**config.mk**
```make
export PLATFORM = ihp-sg13g2
export DESIGN_NAME = mp_load_unit
export DESIGN_NICKNAME = d
export VERILOG_FILES = /design/src/rtl/mp_load_unit.sv
export SDC_FILE = /design/constraint.sdc
export NUM_CORES = 1
export LEC_CHECK = 0
export ABC_AREA = 1
export BUFFER_PORTS_ARGS = -buffer_cell sg13g2_buf_4
export CAP_MARGIN = 20
export CORE_ASPECT_RATIO = 0.5
export CORE_MARGIN = 22
export CORE_UTILIZATION = 35
export CTS_BUF_LIST = sg13g2_buf_2 sg13g2_buf_4 sg13g2_buf_8
export DETAILED_ROUTE_END_ITERATION = 8
export GPL_TIMING_DRIVEN = 0
export SYNTH_ARGS = -nofsm -noshare
export SYNTH_HDL_FRONTEND = slang
export SYNTH_SLANG_ARGS = --single-unit
```
**constraint.sdc**
```tcl
create_clock -name clk -period 2.2 [get_ports clk]
set_clock_uncertainty 0.2 [all_clocks]
set_input_delay 0.44 -clock clk [delete_from_list [all_inputs] [get_ports clk]]
set_output_delay 0.44 -clock clk [all_outputs]
set_load 0.02 [all_outputs]
```
**src/rtl/mp_load_unit.sv**
```systemverilog
// mp_load_unit: consumer side of the MP latch; issues one or two word reads
// to the data cache per load and returns a right-justified, zero-extended value.
module mp_load_unit #(
    parameter int ADDR_W = 15
) (
    input  logic              clk,
    input  logic              rst,
    input  logic              i_v,
    input  logic              i_mem_rd,
    input  logic [ADDR_W-1:0] i_phys_addr,
    input  logic [1:0]        i_reqSize,
    input  logic              i_spill,
    input  logic              i_flush,
    input  logic              i_stall_down,
    output logic              o_req_v,
    output logic [ADDR_W-1:0] o_req_addr,
    input  logic              i_req_ack,
    input  logic              i_rsp_v,
    input  logic [31:0]       i_rsp_data,
    output logic [31:0]       o_data,
    output logic              o_data_v,
    output logic              o_stall_up
);

    typedef enum logic [2:0] {IDLE, REQ1, WAIT1, REQ2, WAIT2, DONE} state_e;

    state_e            state_q;
    logic [1:0]        off_q;
    logic [1:0]        size_q;
    logic              spill_q;
    logic [31:0]       word0_q;
    logic              drop_q;
    logic              req_v_q;
    logic [ADDR_W-1:0] req_addr_q;
    logic [31:0]       data_q;
    logic              data_v_q;
    logic              flush_drop;

    function automatic logic [31:0] merge(input logic [63:0] w,
                                          input logic [1:0]  off,
                                          input logic [1:0]  sz);
        logic [31:0] sh;
        sh = 32'(w >> {off, 3'b000});
        case (sz)
            2'b00:   merge = {24'h0, sh[7:0]};
            2'b01:   merge = {16'h0, sh[15:0]};
            default: merge = sh;
        endcase
    endfunction

    // A flush after the cache has taken the request leaves a response in flight.
    assign flush_drop = (state_q == WAIT1) || (state_q == WAIT2) ||
                        (((state_q == REQ1) || (state_q == REQ2)) && i_req_ack);

    always_ff @(posedge clk or negedge rst) begin
        if (!rst) begin
            state_q    <= IDLE;
            off_q      <= 2'b00;
            size_q     <= 2'b00;
            spill_q    <= 1'b0;
            word0_q    <= 32'h0;
            drop_q     <= 1'b0;
            req_v_q    <= 1'b0;
            req_addr_q <= '0;
            data_q     <= 32'h0;
            data_v_q   <= 1'b0;
        end else begin
            if (drop_q && i_rsp_v)
                drop_q <= 1'b0;
            if (i_flush) begin
                state_q  <= IDLE;
                req_v_q  <= 1'b0;
                data_v_q <= 1'b0;
                if (flush_drop)
                    drop_q <= 1'b1;
            end else begin
                case (state_q)
                    IDLE: begin
                        if (i_v && i_mem_rd && !drop_q) begin
                            off_q      <= i_phys_addr[1:0];
                            size_q     <= i_reqSize;
                            spill_q    <= i_spill;
                            req_v_q    <= 1'b1;
                            req_addr_q <= {i_phys_addr[ADDR_W-1:2], 2'b00};
                            state_q    <= REQ1;
                        end
                    end
                    REQ1: begin
                        if (i_req_ack) begin
                            req_v_q <= 1'b0;
                            state_q <= WAIT1;
                        end
                    end
                    WAIT1: begin
                        if (i_rsp_v) begin
                            word0_q <= i_rsp_data;
                            if (spill_q) begin
                                req_v_q    <= 1'b1;
                                req_addr_q <= req_addr_q + ADDR_W'(4);
                                state_q    <= REQ2;
                            end else begin
                                data_q   <= merge({32'h0, i_rsp_data}, off_q, size_q);
                                data_v_q <= 1'b1;
                                state_q  <= DONE;
                            end
                        end
                    end
                    REQ2: begin
                        if (i_req_ack) begin
                            req_v_q <= 1'b0;
                            state_q <= WAIT2;
                        end
                    end
                    WAIT2: begin
                        if (i_rsp_v) begin
                            data_q   <= merge({i_rsp_data, word0_q}, off_q, size_q);
                            data_v_q <= 1'b1;
                            state_q  <= DONE;
                        end
                    end
                    DONE: begin
                        if (!i_stall_down) begin
                            data_v_q <= 1'b0;
                            state_q  <= IDLE;
                        end
                    end
                    default: state_q <= IDLE;
                endcase
            end
        end
    end

    always_comb begin
        o_stall_up = 1'b0;
        if (rst) begin
            case (state_q)
                IDLE:    o_stall_up = i_v & i_mem_rd;
                DONE:    o_stall_up = i_stall_down;
                default: o_stall_up = 1'b1;
            endcase
        end
    end

    assign o_req_v    = req_v_q;
    assign o_req_addr = req_addr_q;
    assign o_data     = data_q;
    assign o_data_v   = data_v_q;

endmodule
```
# Word-level counts from Yosys, hierarchy flattened
# Index checks and enable logic that the tools add are counted.
# W data, S select, Z words.
# classes
add_sub_neg	1
n_eq_ne	20
n_shift	2
n_mux	36
n_bitwise	2
n_reduce_logical	22
# op_table
op	count
$pmux W32 S2	3
$mux W32	3
$shr A64 B5 Y32	1
$mux W15	3
$shr A32 B5 Y32	1
$pmux W15 S2	1
$mux W3	8
$ne A3 B3 Y1 const B	8
$reduce_and A5 Y1	4
$pmux W3 S6	1
$add A15 B3 Y15 const B	1
$mux W1	14
$ne A2 B2 Y1 const B	5
$reduce_bool A4 Y1	2
$eq A3 B2 Y1 const B	2
$eq A3 B3 Y1 const B	2
$pmux W1 S3	2
$reduce_and A3 Y1	2
$reduce_and A6 Y1	1
$logic_and A1 B1 Y1	4
$reduce_bool A2 Y1	2
$eq A3 B1 Y1 const B	1
$logic_not A3 Y1	1
$logic_or A1 B1 Y1	3
other kinds (8)	8
# totals
ff_bits	90
in_bits	58
out_inout_bits	50

# Logic depth before layout (Yosys ltp)
# Gate-level depths: netlist of the first run.
# depth
word_depth	6
mapped_depth	12
depth_no_buf	10

# Least setup slack after synthesis of the first run
# Ideal clock, no wire load.
# synth_timing
kind	input port to flip-flop
from	input i_mem_rd
to	register req_addr_q[11], in the netlist o_req_addr[11]
setup_time_ns	0.121
t_arrival_ns	1.193
required_ns	1.879
path_slack_ns	0.686
cell_stages	8
cell_sequence	nand2_1 > inv_1 > a21oi_1 > nor4_1 > nand2_2 > buf_2 > o21ai_1 > nor2b_1
# synth_between
elab_chain_cells	4
# synth_lines
element	line	rtl
start, declared	9	input logic i_mem_rd,
$logic_and A1 B1 Y1 (2 in a row)	79	if (i_v && i_mem_rd && !drop_q) begin
$ne A2 B2 Y1 (no line)	-	
$reduce_and A5 Y1 (no line)	-	
end signal, assigned	84	req_addr_q <= {i_phys_addr[ADDR_W-1:2], 2'b00};
end signal, assigned	99	req_addr_q <= req_addr_q + ADDR_W'(4);
end, declared	34	logic [ADDR_W-1:0] req_addr_q;
# No other way between the ends.
# A chain may end at the register's enable or synchronous reset.

# Final worst setup path of the first run
# layout_timing
from	input rst
to	output o_stall_up
# layout_between
elab_chain_cells	1
# layout_lines
element	line	rtl
start, declared	7	input logic rst,
$mux W1	135	if (rst) begin
end, declared	22	output logic o_stall_up
# No other way between the ends.

==> results of run 1 <==
## worst max-delay path, cell delays in order
cell	delay, ns
buf_4	0.06
buf_1	0.12
buf_1	0.21
buf_1	0.26
o21ai_1	0.09
a21oi_1	0.10
buf_4	0.12
## layout by cell type (no fill, tap or decap), types with 2 or more instances in the layout
cell type,instances
a21o_1,5
a21oi_1,60
a22oi_1,7
buf_1,98
buf_2,3
buf_4,108
buf_8,18
dfrbpq_1,88
inv_1,96
inv_2,2
inv_4,2
mux2_1,13
nand2_1,159
nand2_2,3
nand2b_1,14
nand3_1,44
nor2_1,35
nor2_2,3
nor2b_1,3
nor3_1,9
o21ai_1,143
tielo,2
## cell families (layout without fill, tap and decap cells)
family,after synthesis,after routing
and+or+nand+nor,274,274
AOI/OAI and AO/OA,216,216
buffers and inverters,139,327
DFF,88,88
muxes,13,13
other,1,2
xor gates and xnor gates,1,1
## final cells by class
| cell class | count | area (µm²) |
|---|---|---|
| Tie cell | 2 | 14.5 |
| Fill cell | 1674 | 14500 |
| Clock inverter | 8 | 43.5 |
| Clock buffer | 17 | 401 |
| Buffer | 47 | 385 |
| Inverter | 92 | 515 |
| Sequential cell | 88 | 4310 |
| Multi-Input combinational cell | 504 | 4410 |
| Timing Repair Buffer | 163 | 1950 |
## per-stage QoR
stage	cell area (µm²)	cells	total power, mW	setup slack, ns	hold slack (ns)
finish	12000	921	7.41	0.155	0.0902
global route	12000	921	7.80	0.0159	0.105
CTS	12000	921	7.41	0.0941	0.0948
detailed placement	11600	896	6.39	0.0970	0.0830
global placement	11200	838	6.17	0.209	0.0794
floorplan	9640	733	5.07	0.686	0.0680
## cell usage after synthesis
| master | instances | area (µm²) |
|---|---|---|
| o21ai_1 | 143 | 1300 |
| nand2_2 | 3 | 32.7 |
| nor2b_1 | 3 | 27.2 |
| nor4_1 | 1 | 10.9 |
| a21oi_1 | 60 | 544 |
| a21oi_2 | 1 | 14.5 |
| nand3_1 | 44 | 399 |
| dfrbpq_1 | 88 | 4310 |
| a22oi_1 | 7 | 75.9 |
| nand4_1 | 1 | 10.9 |
| nand2b_1 | 14 | 127 |
| buf_8 | 1 | 23.6 |
| nor4_2 | 1 | 21.8 |
| inv_1 | 88 | 479 |
| buf_1 | 40 | 290 |
| tielo | 1 | 7.26 |
| inv_4 | 2 | 21.8 |
| nor2_1 | 35 | 254 |
| nor2_2 | 3 | 32.7 |
| a21o_1 | 5 | 63.5 |
| nor3_2 | 1 | 16.3 |
| buf_2 | 3 | 27.2 |
| nor3_1 | 9 | 81.6 |
| buf_4 | 3 | 43.5 |
| xnor2_1 | 1 | 14.5 |
| mux2_1 | 13 | 236 |
| nand2_1 | 159 | 1150 |
| inv_2 | 2 | 14.5 |
## path summary, 6_finish.rpt
kind                             from          end  slack (ns)  cells after the start
hold reg to reg            word0_q[2]   word0_q[2]        0.09                      2
hold / removal             word0_q[2]   word0_q[2]        0.09                      2
setup reg to reg           state_q[2]   o_data[22]        0.27                     12
setup / recovery                  rst   o_stall_up        0.16                      7
max in group asynchronous         rst    size_q[1]        0.90                      4
min in group asynchronous         rst  word0_q[28]        0.50                      3
## registers in the layout, summed over array words and instances, names as in the netlist
| name | cells |
|---|---|
| state_q | 3 |
| o_data_v | 1 |
| word0_q | 32 |
| o_req_addr | 13 |
| off_q | 2 |
| size_q | 2 |
| o_data | 32 |
| o_req_v | 1 |
| spill_q | 1 |
| drop_q | 1 |
## per-layer routing
layer / vias up / part of all wire [%]
Metal3: 238 / 47
Metal5: - / 0.76
Metal1: 2833 / -
Metal2: 2466 / 48
Metal4: 18 / 4.7
## power breakdown
group / switching, mW / internal [mW]
sequential: 0.298 / 3.16
combinational: 1.78 / 1.17
clock: 0.431 / 0.574
==> out/metrics.cfg, run 1 <==
[place]
io_buffers = 105
dp.final_hpwl_mm = 22.9
gp_congestion = 0.520

[route]
drtPass1Iterations = 4
drt-total-wl_mm = 27.3
metal4_length_mm = 1.29
detail-route-antenna-nets = 0
vias = 5555
route.detailed.wl_per_inst_um = 29.6
viasPerCell = 6.03
wl_metal3_mm = 12.7
dr.first_iter.drc_count = 262
remaining_drc_errors = 0
wl_metal2_mm = 13.1

[flow_run]
cap_viol_max_count = 0

[layout]
syn2layout_area_growth_pct = 24.9
drive_above_1_share_pct = 15.4
final_nets = 973
finish.utilization_pct = 45.3
diodes = 0

[grt]
grtUsageTotal_pct = 7.98
grt_overflow = 0
gr-usage-metal2_pct = 18.5
grtUsagemetal3_pct = 13.8
antenna_found_initial = 0
top_usage_layer = Metal2
use_metal4_pct = 0.0969
grt_max_degree = 17
grt_pass1_vias = 5669
grt_pass1_wl_mm = 40.6

[power_and_ir_drop]
cellLeakagePower_nw = 965
irDropWorstVdd_mv = 7.93
p_per_area_mw_per_mm2 = 616

[min_path]
hold_class = flip-flop to flip-flop

[sta]
tightestPinTransition_ns = 0.301
slew_violations = 0
drv_fanout = 1
fmaxAchievable_mhz = 489
rsz0062_at_grt = no
post-route-period-util_pct = 92.9
setup-violations-final = 0
finalHoldViolCount = 0
fin_setup_tns_ns = 0
finalCriticalPeriod_ns = 2.04
maxSlewHeadroom_pct = 88.0

[logic_synthesis]
synth_comb_area_leader = simple AND/OR/NAND/NOR gates
avgSynthCellArea_um2 = 13.2
synthSimpleGateAreaFrac_pct = 22.5
syn_inst = 732
synth_area_mm2 = 0.00963
ys_seq_area_share_pct = 44.8
ys_seq_elements = 88
yosys_warnings = 1
synth-xor-area-share_pct = 0.151
muxShareOfSynthArea_pct = 2.45
synth-compound-area-share_pct = 20.7
yosysUniqueCellTypes = 28

[setup_path]
criticalPathCategory = primary input to output port
worstPathMaxFanout = 8
critPathLaunchType = primary input
cp.arrival_ns = 1.40
timing.critical_path.to_type = output port
crit_required_ns = 1.56

[floorplanning]
start_util_pct = 36.3
nWellTaps = 0
dieArea_mm2 = 0.0449
core_area_mm2 = 0.0266
die_w_um = 279
pin_count = 108
fp.dieH_um = 161
fp-row-count = 30

[clock_tree]
h-tree-depth = 4
cts.sinks = 88
cts_tree = done
cts_setup_buffers = 0
postCtsHoldBufs = 0
numCtsBuffers = 17
clk_path_buf_depth = 2
cts_resized = 0
worstSkewPairLatency_ns = 0.23
cts-root-buf = buf_8
clk_pin_slew_worst_paths_ns = 0.03

[outcome]
status = finished with violations
violations = fanout limit

Note: power is estimated with default switching activity, not from simulation.
==> run 2: changes to the inputs <==
--- a/config.mk
+++ b/config.mk
@@ -11,9 +11,9 @@
 export CORE_ASPECT_RATIO = 0.5
 export CORE_MARGIN = 22
 export CORE_UTILIZATION = 35
-export CTS_BUF_LIST = sg13g2_buf_2 sg13g2_buf_4 sg13g2_buf_8
 export DETAILED_ROUTE_END_ITERATION = 8
 export GPL_TIMING_DRIVEN = 0
+export SKIP_CTS_REPAIR_TIMING = 1
 export SYNTH_ARGS = -nofsm -noshare
 export SYNTH_HDL_FRONTEND = slang
 export SYNTH_SLANG_ARGS = --single-unit
==> run 2 against run 1 <==
The flow still finishes with violations (fanout limit). Sequential power barely moved. Global-route usage rose by 0.064 points. Core utilization rose by 1.3 points. Worst setup slack lost 0.0048 ns. Final area rose by 2.9%. Combinational power about the same. Critical path depth unchanged. First-iteration DRC count grew 23%. Register-to-register slack got worse by 0.02 ns. Clock power up 60%. Via count up 0.65%. Fmax shrank 0.23%. Critical path type unchanged.
==> out/metrics.cfg, run 2 (synthesis gave the netlist of run 1 again) <==
[outcome]
status = finished with violations
violations = fanout limit

[power_and_ir_drop]
pwr-share-seq_pct = 43.0  ; -3.6 points
clockPowerShare_pct = 20.2  ; +6.6 points
combPwrFrac_pct = 36.8  ; -3.0 points
swShare_pct = 32.5  ; -1.4 points
p_per_area_mw_per_mm2 = 649  ; +5.3%
power.switching_mw = 2.61  ; +3.7%
cellLeakagePower_nw = 958  ; -0.74%
intPower_mw = 5.43  ; +11%
irDropWorstVdd_mv = 8.88  ; +12%
finalPower_mw = 8.03  ; +8.4%

[layout]
postLayoutCellArea_mm2 = 0.0124  ; +2.9%
syn2layout_area_growth_pct = 28.5
layout_commonest_cell = nand2_1
final_cell_mix = nand2_1, o21ai_1, buf_4
seqCellArea_mm2 = 0.00431  ; unchanged
drive_above_1_share_pct = 15.4  ; unchanged
final_nets = 973  ; unchanged
finish.utilization_pct = 46.6  ; +1.3 points
stdcell_count = 921  ; unchanged
multiInputGateArea_mm2 = 0.00441  ; unchanged
fillCellCount = 1632  ; -2.5%
diodes = 0  ; unchanged

[floorplanning]
fp-row-count = 30  ; unchanged
pin_count = 108  ; unchanged
start_util_pct = 36.3  ; unchanged
nWellTaps = 0  ; unchanged
die_w_um = 279  ; unchanged
core_area_mm2 = 0.0266  ; unchanged
dieArea_mm2 = 0.0449  ; unchanged
fp.dieH_um = 161  ; unchanged

[setup_path]
r2r_setup_slack_ns = 0.25  ; -0.02 ns
max_stage_delay_ns = 0.27  ; about the same
rr_worst_depth = 12  ; unchanged
r2r_start = state_q[2]
crit_top_cell = buf_1
critPathLaunchType = primary input
criticalPathCategory = primary input to output port
reg2reg_to = o_data[22]
timing.critical_path.to_type = output port
crit_required_ns = 1.56  ; about the same
crit_slowest_cell = buf_1
crit_chain = buf_4, buf_1, buf_1, buf_1, o21ai_1, a21oi_1, buf_4
worstPathMaxFanout = 8  ; unchanged
cp.arrival_ns = 1.41  ; about the same

[clock_tree]
h-tree-depth = 4  ; unchanged
clk_path_buf_depth = 2  ; unchanged
clk_pin_slew_worst_paths_ns = 0.03  ; about the same
worstSkewPairLatency_ns = 0.29  ; +0.06 ns
cts-root-buf = buf_8
numCtsBuffers = 17  ; unchanged
cts_tree = done
cts.sinks = 88  ; unchanged

[route]
drt-total-wl_mm = 27.5  ; +0.82%
route.detailed.wl_per_inst_um = 29.9  ; +0.82%
dr.first_iter.drc_count = 321  ; +23%
drtPass1Iterations = 4  ; unchanged
viasPerCell = 6.07  ; +0.65%
vias = 5591  ; +0.65%
remaining_drc_errors = 0  ; unchanged
detail-route-antenna-nets = 0  ; unchanged

[grt]
grt_pass1_wl_mm = 40.9  ; +0.71%
grt_max_degree = 17  ; unchanged
antenna_found_initial = 0  ; unchanged
grtUsageTotal_pct = 8.05  ; +0.064 points
grt_overflow = 0  ; unchanged
grt_pass1_vias = 5692  ; +0.41%

[sta]
finalCriticalPeriod_ns = 2.05  ; +0.00481 ns
rsz0062_at_grt = no
fin_setup_tns_ns = 0  ; unchanged
setup-violations-final = 0  ; unchanged
worst_slack_ns = 0.151  ; -0.00481 ns
slew_violations = 0  ; unchanged
hold-worst-slack_ns = 0.0887  ; -0.00149 ns
drv_fanout = 1  ; unchanged
post-route-period-util_pct = 93.2  ; +0.22 points
tightestPinTransition_ns = 0.299  ; -0.00245 ns
maxSlewHeadroom_pct = 88.1  ; +0.098 points
finalHoldViolCount = 0  ; unchanged
fmaxAchievable_mhz = 488  ; -0.23%

[place]
gp_congestion = 0.520  ; unchanged
io_buffers = 105  ; unchanged
dp.cells = 896  ; unchanged
dp.final_hpwl_mm = 22.9  ; unchanged
post_dp_cell_area_mm2 = 0.0116  ; unchanged
dp_slack_ns = 0.0970  ; unchanged

[min_path]
whs_path_depth = 2  ; unchanged
hold_class = flip-flop to flip-flop
min_to = o_data_v
hp-start = o_data_v

[flow_run]
cap_viol_max_count = 0  ; unchanged

run 2: power by group through the flow:
stage | registers [mW] | clock network, mW | logic, mW
after global placement | 3.46 | 0 | 2.72
after floorplan | 3.62 | 0 | 1.45
after detailed placement | 3.47 | 0 | 2.92
after CTS | 3.46 | 1.65 | 2.93
after global routing | 3.52 | 1.71 | 3.20
final | 3.45 | 1.62 | 2.96
run 2: critical path: cells and delay by family:
family / cells / cell delay, ns
AOI/OAI and AO/OA: 2 / 0.19
buffers and inverters: 5 / 0.78
run 2: how the worst max path moves through the flow:
stage	start	endpoint	depth (start not counted)
global route	rst	o_stall_up	7
CTS	rst	o_stall_up	7
global placement	rst	o_stall_up	4
finish	rst	o_stall_up	7
detailed placement	rst	o_stall_up	7
floorplan	i_mem_rd	o_req_addr[11]	8
run 2: layer usage:
metal / vias up / track usage (%) / routed length [µm]
Metal1: 2832 / - / -
Metal2: 2511 / 18.7 / 13500
Metal4: 28 / 0.136 / 1050
Metal3: 220 / 13.5 / 12400
Metal5: - / 0.345 / 486
run 2: cell type report:
type,count,area share [%]
multi-input combinational,504,35.7
sequential,88,34.8
timing repair buffer,163,15.7
clock buffer,17,6.05
inverter,92,4.16
buffer,47,3.11
clock inverter,8,0.352
tie,2,0.117
==> run 3: changes to the inputs <==
--- a/config.mk
+++ b/config.mk
@@ -10,10 +10,12 @@
 export CAP_MARGIN = 20
 export CORE_ASPECT_RATIO = 0.5
 export CORE_MARGIN = 22
-export CORE_UTILIZATION = 35
+export CORE_UTILIZATION = 46
 export DETAILED_ROUTE_END_ITERATION = 8
 export GPL_TIMING_DRIVEN = 0
+export PLACE_DENSITY = 0.69
 export SKIP_CTS_REPAIR_TIMING = 1
+export SLEW_MARGIN = 20
 export SYNTH_ARGS = -nofsm -noshare
 export SYNTH_HDL_FRONTEND = slang
 export SYNTH_SLANG_ARGS = --single-unit
==> constraint.sdc (replaced) <==
create_clock -name clk -period 2.2 [get_ports clk]
set_clock_uncertainty 0.2 [all_clocks]
set_input_delay 0.33 -clock clk [delete_from_list [all_inputs] [get_ports clk]]
set_output_delay 0.33 -clock clk [all_outputs]
set_load 0.02 [all_outputs]
==> run 3 against run 2 <==
Non-clock buffer count grew 4. Worst setup slack gained 0.10 ns. The run still ends with fanout limit unresolved. Core utilization grew 15 points. Wire length shrank 4.2%. Sequential share of layout area shrank 0.16 points. Critical path type is now primary input to flip-flop. Power is essentially flat.
==> out/metrics.cfg, run 3 (synthesis gave the netlist of run 1 again) <==
[sta]
rsz0062_at_grt = no
drv_fanout = 1  ; unchanged
finalHoldViolCount = 0  ; unchanged
tightestPinTransition_ns = 0.276  ; -0.0229 ns
maxSlewHeadroom_pct = 89.0  ; +0.91 points
slew_violations = 0  ; unchanged
fmaxAchievable_mhz = 513  ; +5.1%
post-route-period-util_pct = 88.6  ; -4.5 points
fin_setup_tns_ns = 0  ; unchanged
finalCriticalPeriod_ns = 1.95  ; -0.0996 ns
setup-violations-final = 0  ; unchanged

[route]
drt-total-wl_mm = 26.4  ; -4.2%
detail-route-antenna-nets = 0  ; unchanged
dr.first_iter.drc_count = 397  ; +24%
viasPerCell = 6.11  ; +0.67%
vias = 5653  ; +1.1%
drtPass1Iterations = 4  ; unchanged
route.detailed.wl_per_inst_um = 28.5  ; -4.7%
remaining_drc_errors = 0  ; unchanged

[clock_tree]
cts_tree = done
worstSkewPairLatency_ns = 0.30  ; about the same
clk_path_buf_depth = 2  ; unchanged
h-tree-depth = 4  ; unchanged
numCtsBuffers = 17  ; unchanged
cts-root-buf = buf_8
clk_pin_slew_worst_paths_ns = 0.03  ; about the same
cts.sinks = 88  ; unchanged

[setup_path]
crit_slowest_cell = dlygate4sd3_1
crit_chain = dlygate4sd3_1, buf_4, nand3_1, buf_1, buf_1, buf_1, buf_1, mux2_1
crit_top_cell = buf_1
crit_required_ns = 2.18  ; +0.62 ns
timing.critical_path.to_type = flip-flop
max_stage_delay_ns = 0.36  ; +0.09 ns
worstPathMaxFanout = 8  ; unchanged
critPathLaunchType = primary input
cp_top_family = buffers and inverters
crit_buf_inv = 6  ; +1
criticalPathCategory = primary input to flip-flop
cp.arrival_ns = 1.93  ; +0.52 ns

[place]
dp.final_hpwl_mm = 21.6  ; -5.5%
gp_congestion = 0.526  ; +1.1%
io_buffers = 105  ; unchanged

[layout]
drive_above_1_share_pct = 15.4  ; -0.067 points
final_nets = 977  ; +0.41%
syn2layout_area_growth_pct = 29.1
final_cell_mix = nand2_1, o21ai_1, buf_4
diodes = 0  ; unchanged
layout_commonest_cell = nand2_1

[floorplanning]
fp-row-count = 26  ; -13%
core_area_mm2 = 0.0201  ; -24%
nWellTaps = 0  ; unchanged
die_w_um = 249  ; -11%
fp.dieH_um = 146  ; -9.3%
pin_count = 108  ; unchanged
dieArea_mm2 = 0.0364  ; -19%
start_util_pct = 47.9  ; +12 points

[grt]
grt_max_degree = 17  ; unchanged
grt_overflow = 0  ; unchanged
grt_pass1_wl_mm = 40.0  ; -2.2%
antenna_found_initial = 0  ; unchanged
grtUsageTotal_pct = 9.61  ; +1.6 points
grt_pass1_vias = 5744  ; +0.91%

[power_and_ir_drop]
cellLeakagePower_nw = 559  ; -42%
p_per_area_mw_per_mm2 = 646  ; -0.44%
irDropWorstVdd_mv = 10.1  ; +14%
finalPower_mw = 8.04  ; about the same

[flow_run]
cap_viol_max_count = 0  ; unchanged

[outcome]
status = finished with violations
violations = fanout limit

[min_path]
hold_class = primary input to flip-flop

[run 3: cell types whose count changed in the layout (fill, tap and decap cells not counted)]
cell,change
buf_1,+1
dlygate4sd3_1,+3
[run 3: where the power goes]
group	internal [mW]	switching, mW
sequential	3.16	0.325
clock	1.10	0.525
combinational	1.17	1.76
total	5.43	2.61
[run 3: layout make-up]
class | instances | area (µm²)
fill | 1089 | 7660
sequential | 88 | 4310
tie | 2 | 14.5
clock inverter | 8 | 43.5
timing repair buffer | 167 | 2000
inverter | 92 | 515
buffer | 47 | 385
clock buffer | 17 | 749
multi-input combinational | 504 | 4410
[run 3: final timing paths]
path | from | endpoint | slack [ns] | cells after the start
max | i_rsp_v | word0_q[12] | 0.25 | 8
min | i_phys_addr[3] | o_req_addr[3] | 0.01 | 3
max reg2reg | state_q[2] | o_data[22] | 0.30 | 12
min reg2reg | o_data_v | o_data_v | 0.09 | 2
max in group asynchronous | rst | o_req_addr[14] | 1.05 | 4
min in group asynchronous | rst | word0_q[2] | 0.39 | 3
[run 3: tightest hold or removal path, cell delays in order]
cell and delay [ns]:
buf_4 0.06, nand2_1 0.03, a21oi_1 0.05
[run 3: layer usage]
layer / vias up / wire (µm) / share of wire [%] / global-route usage (%)
Metal1: 2841 / - / - / -
Metal2: 2531 / 12700 / 48 / 22.7
Metal5: - / 82 / 0.31 / 0
Metal3: 270 / 12200 / 46 / 16.3
Metal4: 11 / 1330 / 5.1 / 0.0364
[run 3: stage by stage]
step	std cells	utilization (%)	hold slack [ns]	setup WS [ns]	instance area [µm²]
after floorplan	733	-	0.0680	0.767	9640
after global placement	838	55.6	0.0837	0.477	11200
after detailed placement	897	57.7	0.0848	0.222	11600
after CTS	922	61.6	-0.00762	0.253	12400
after global routing	925	61.9	0.00237	0.133	12400
final	925	61.9	0.0128	0.250	12400
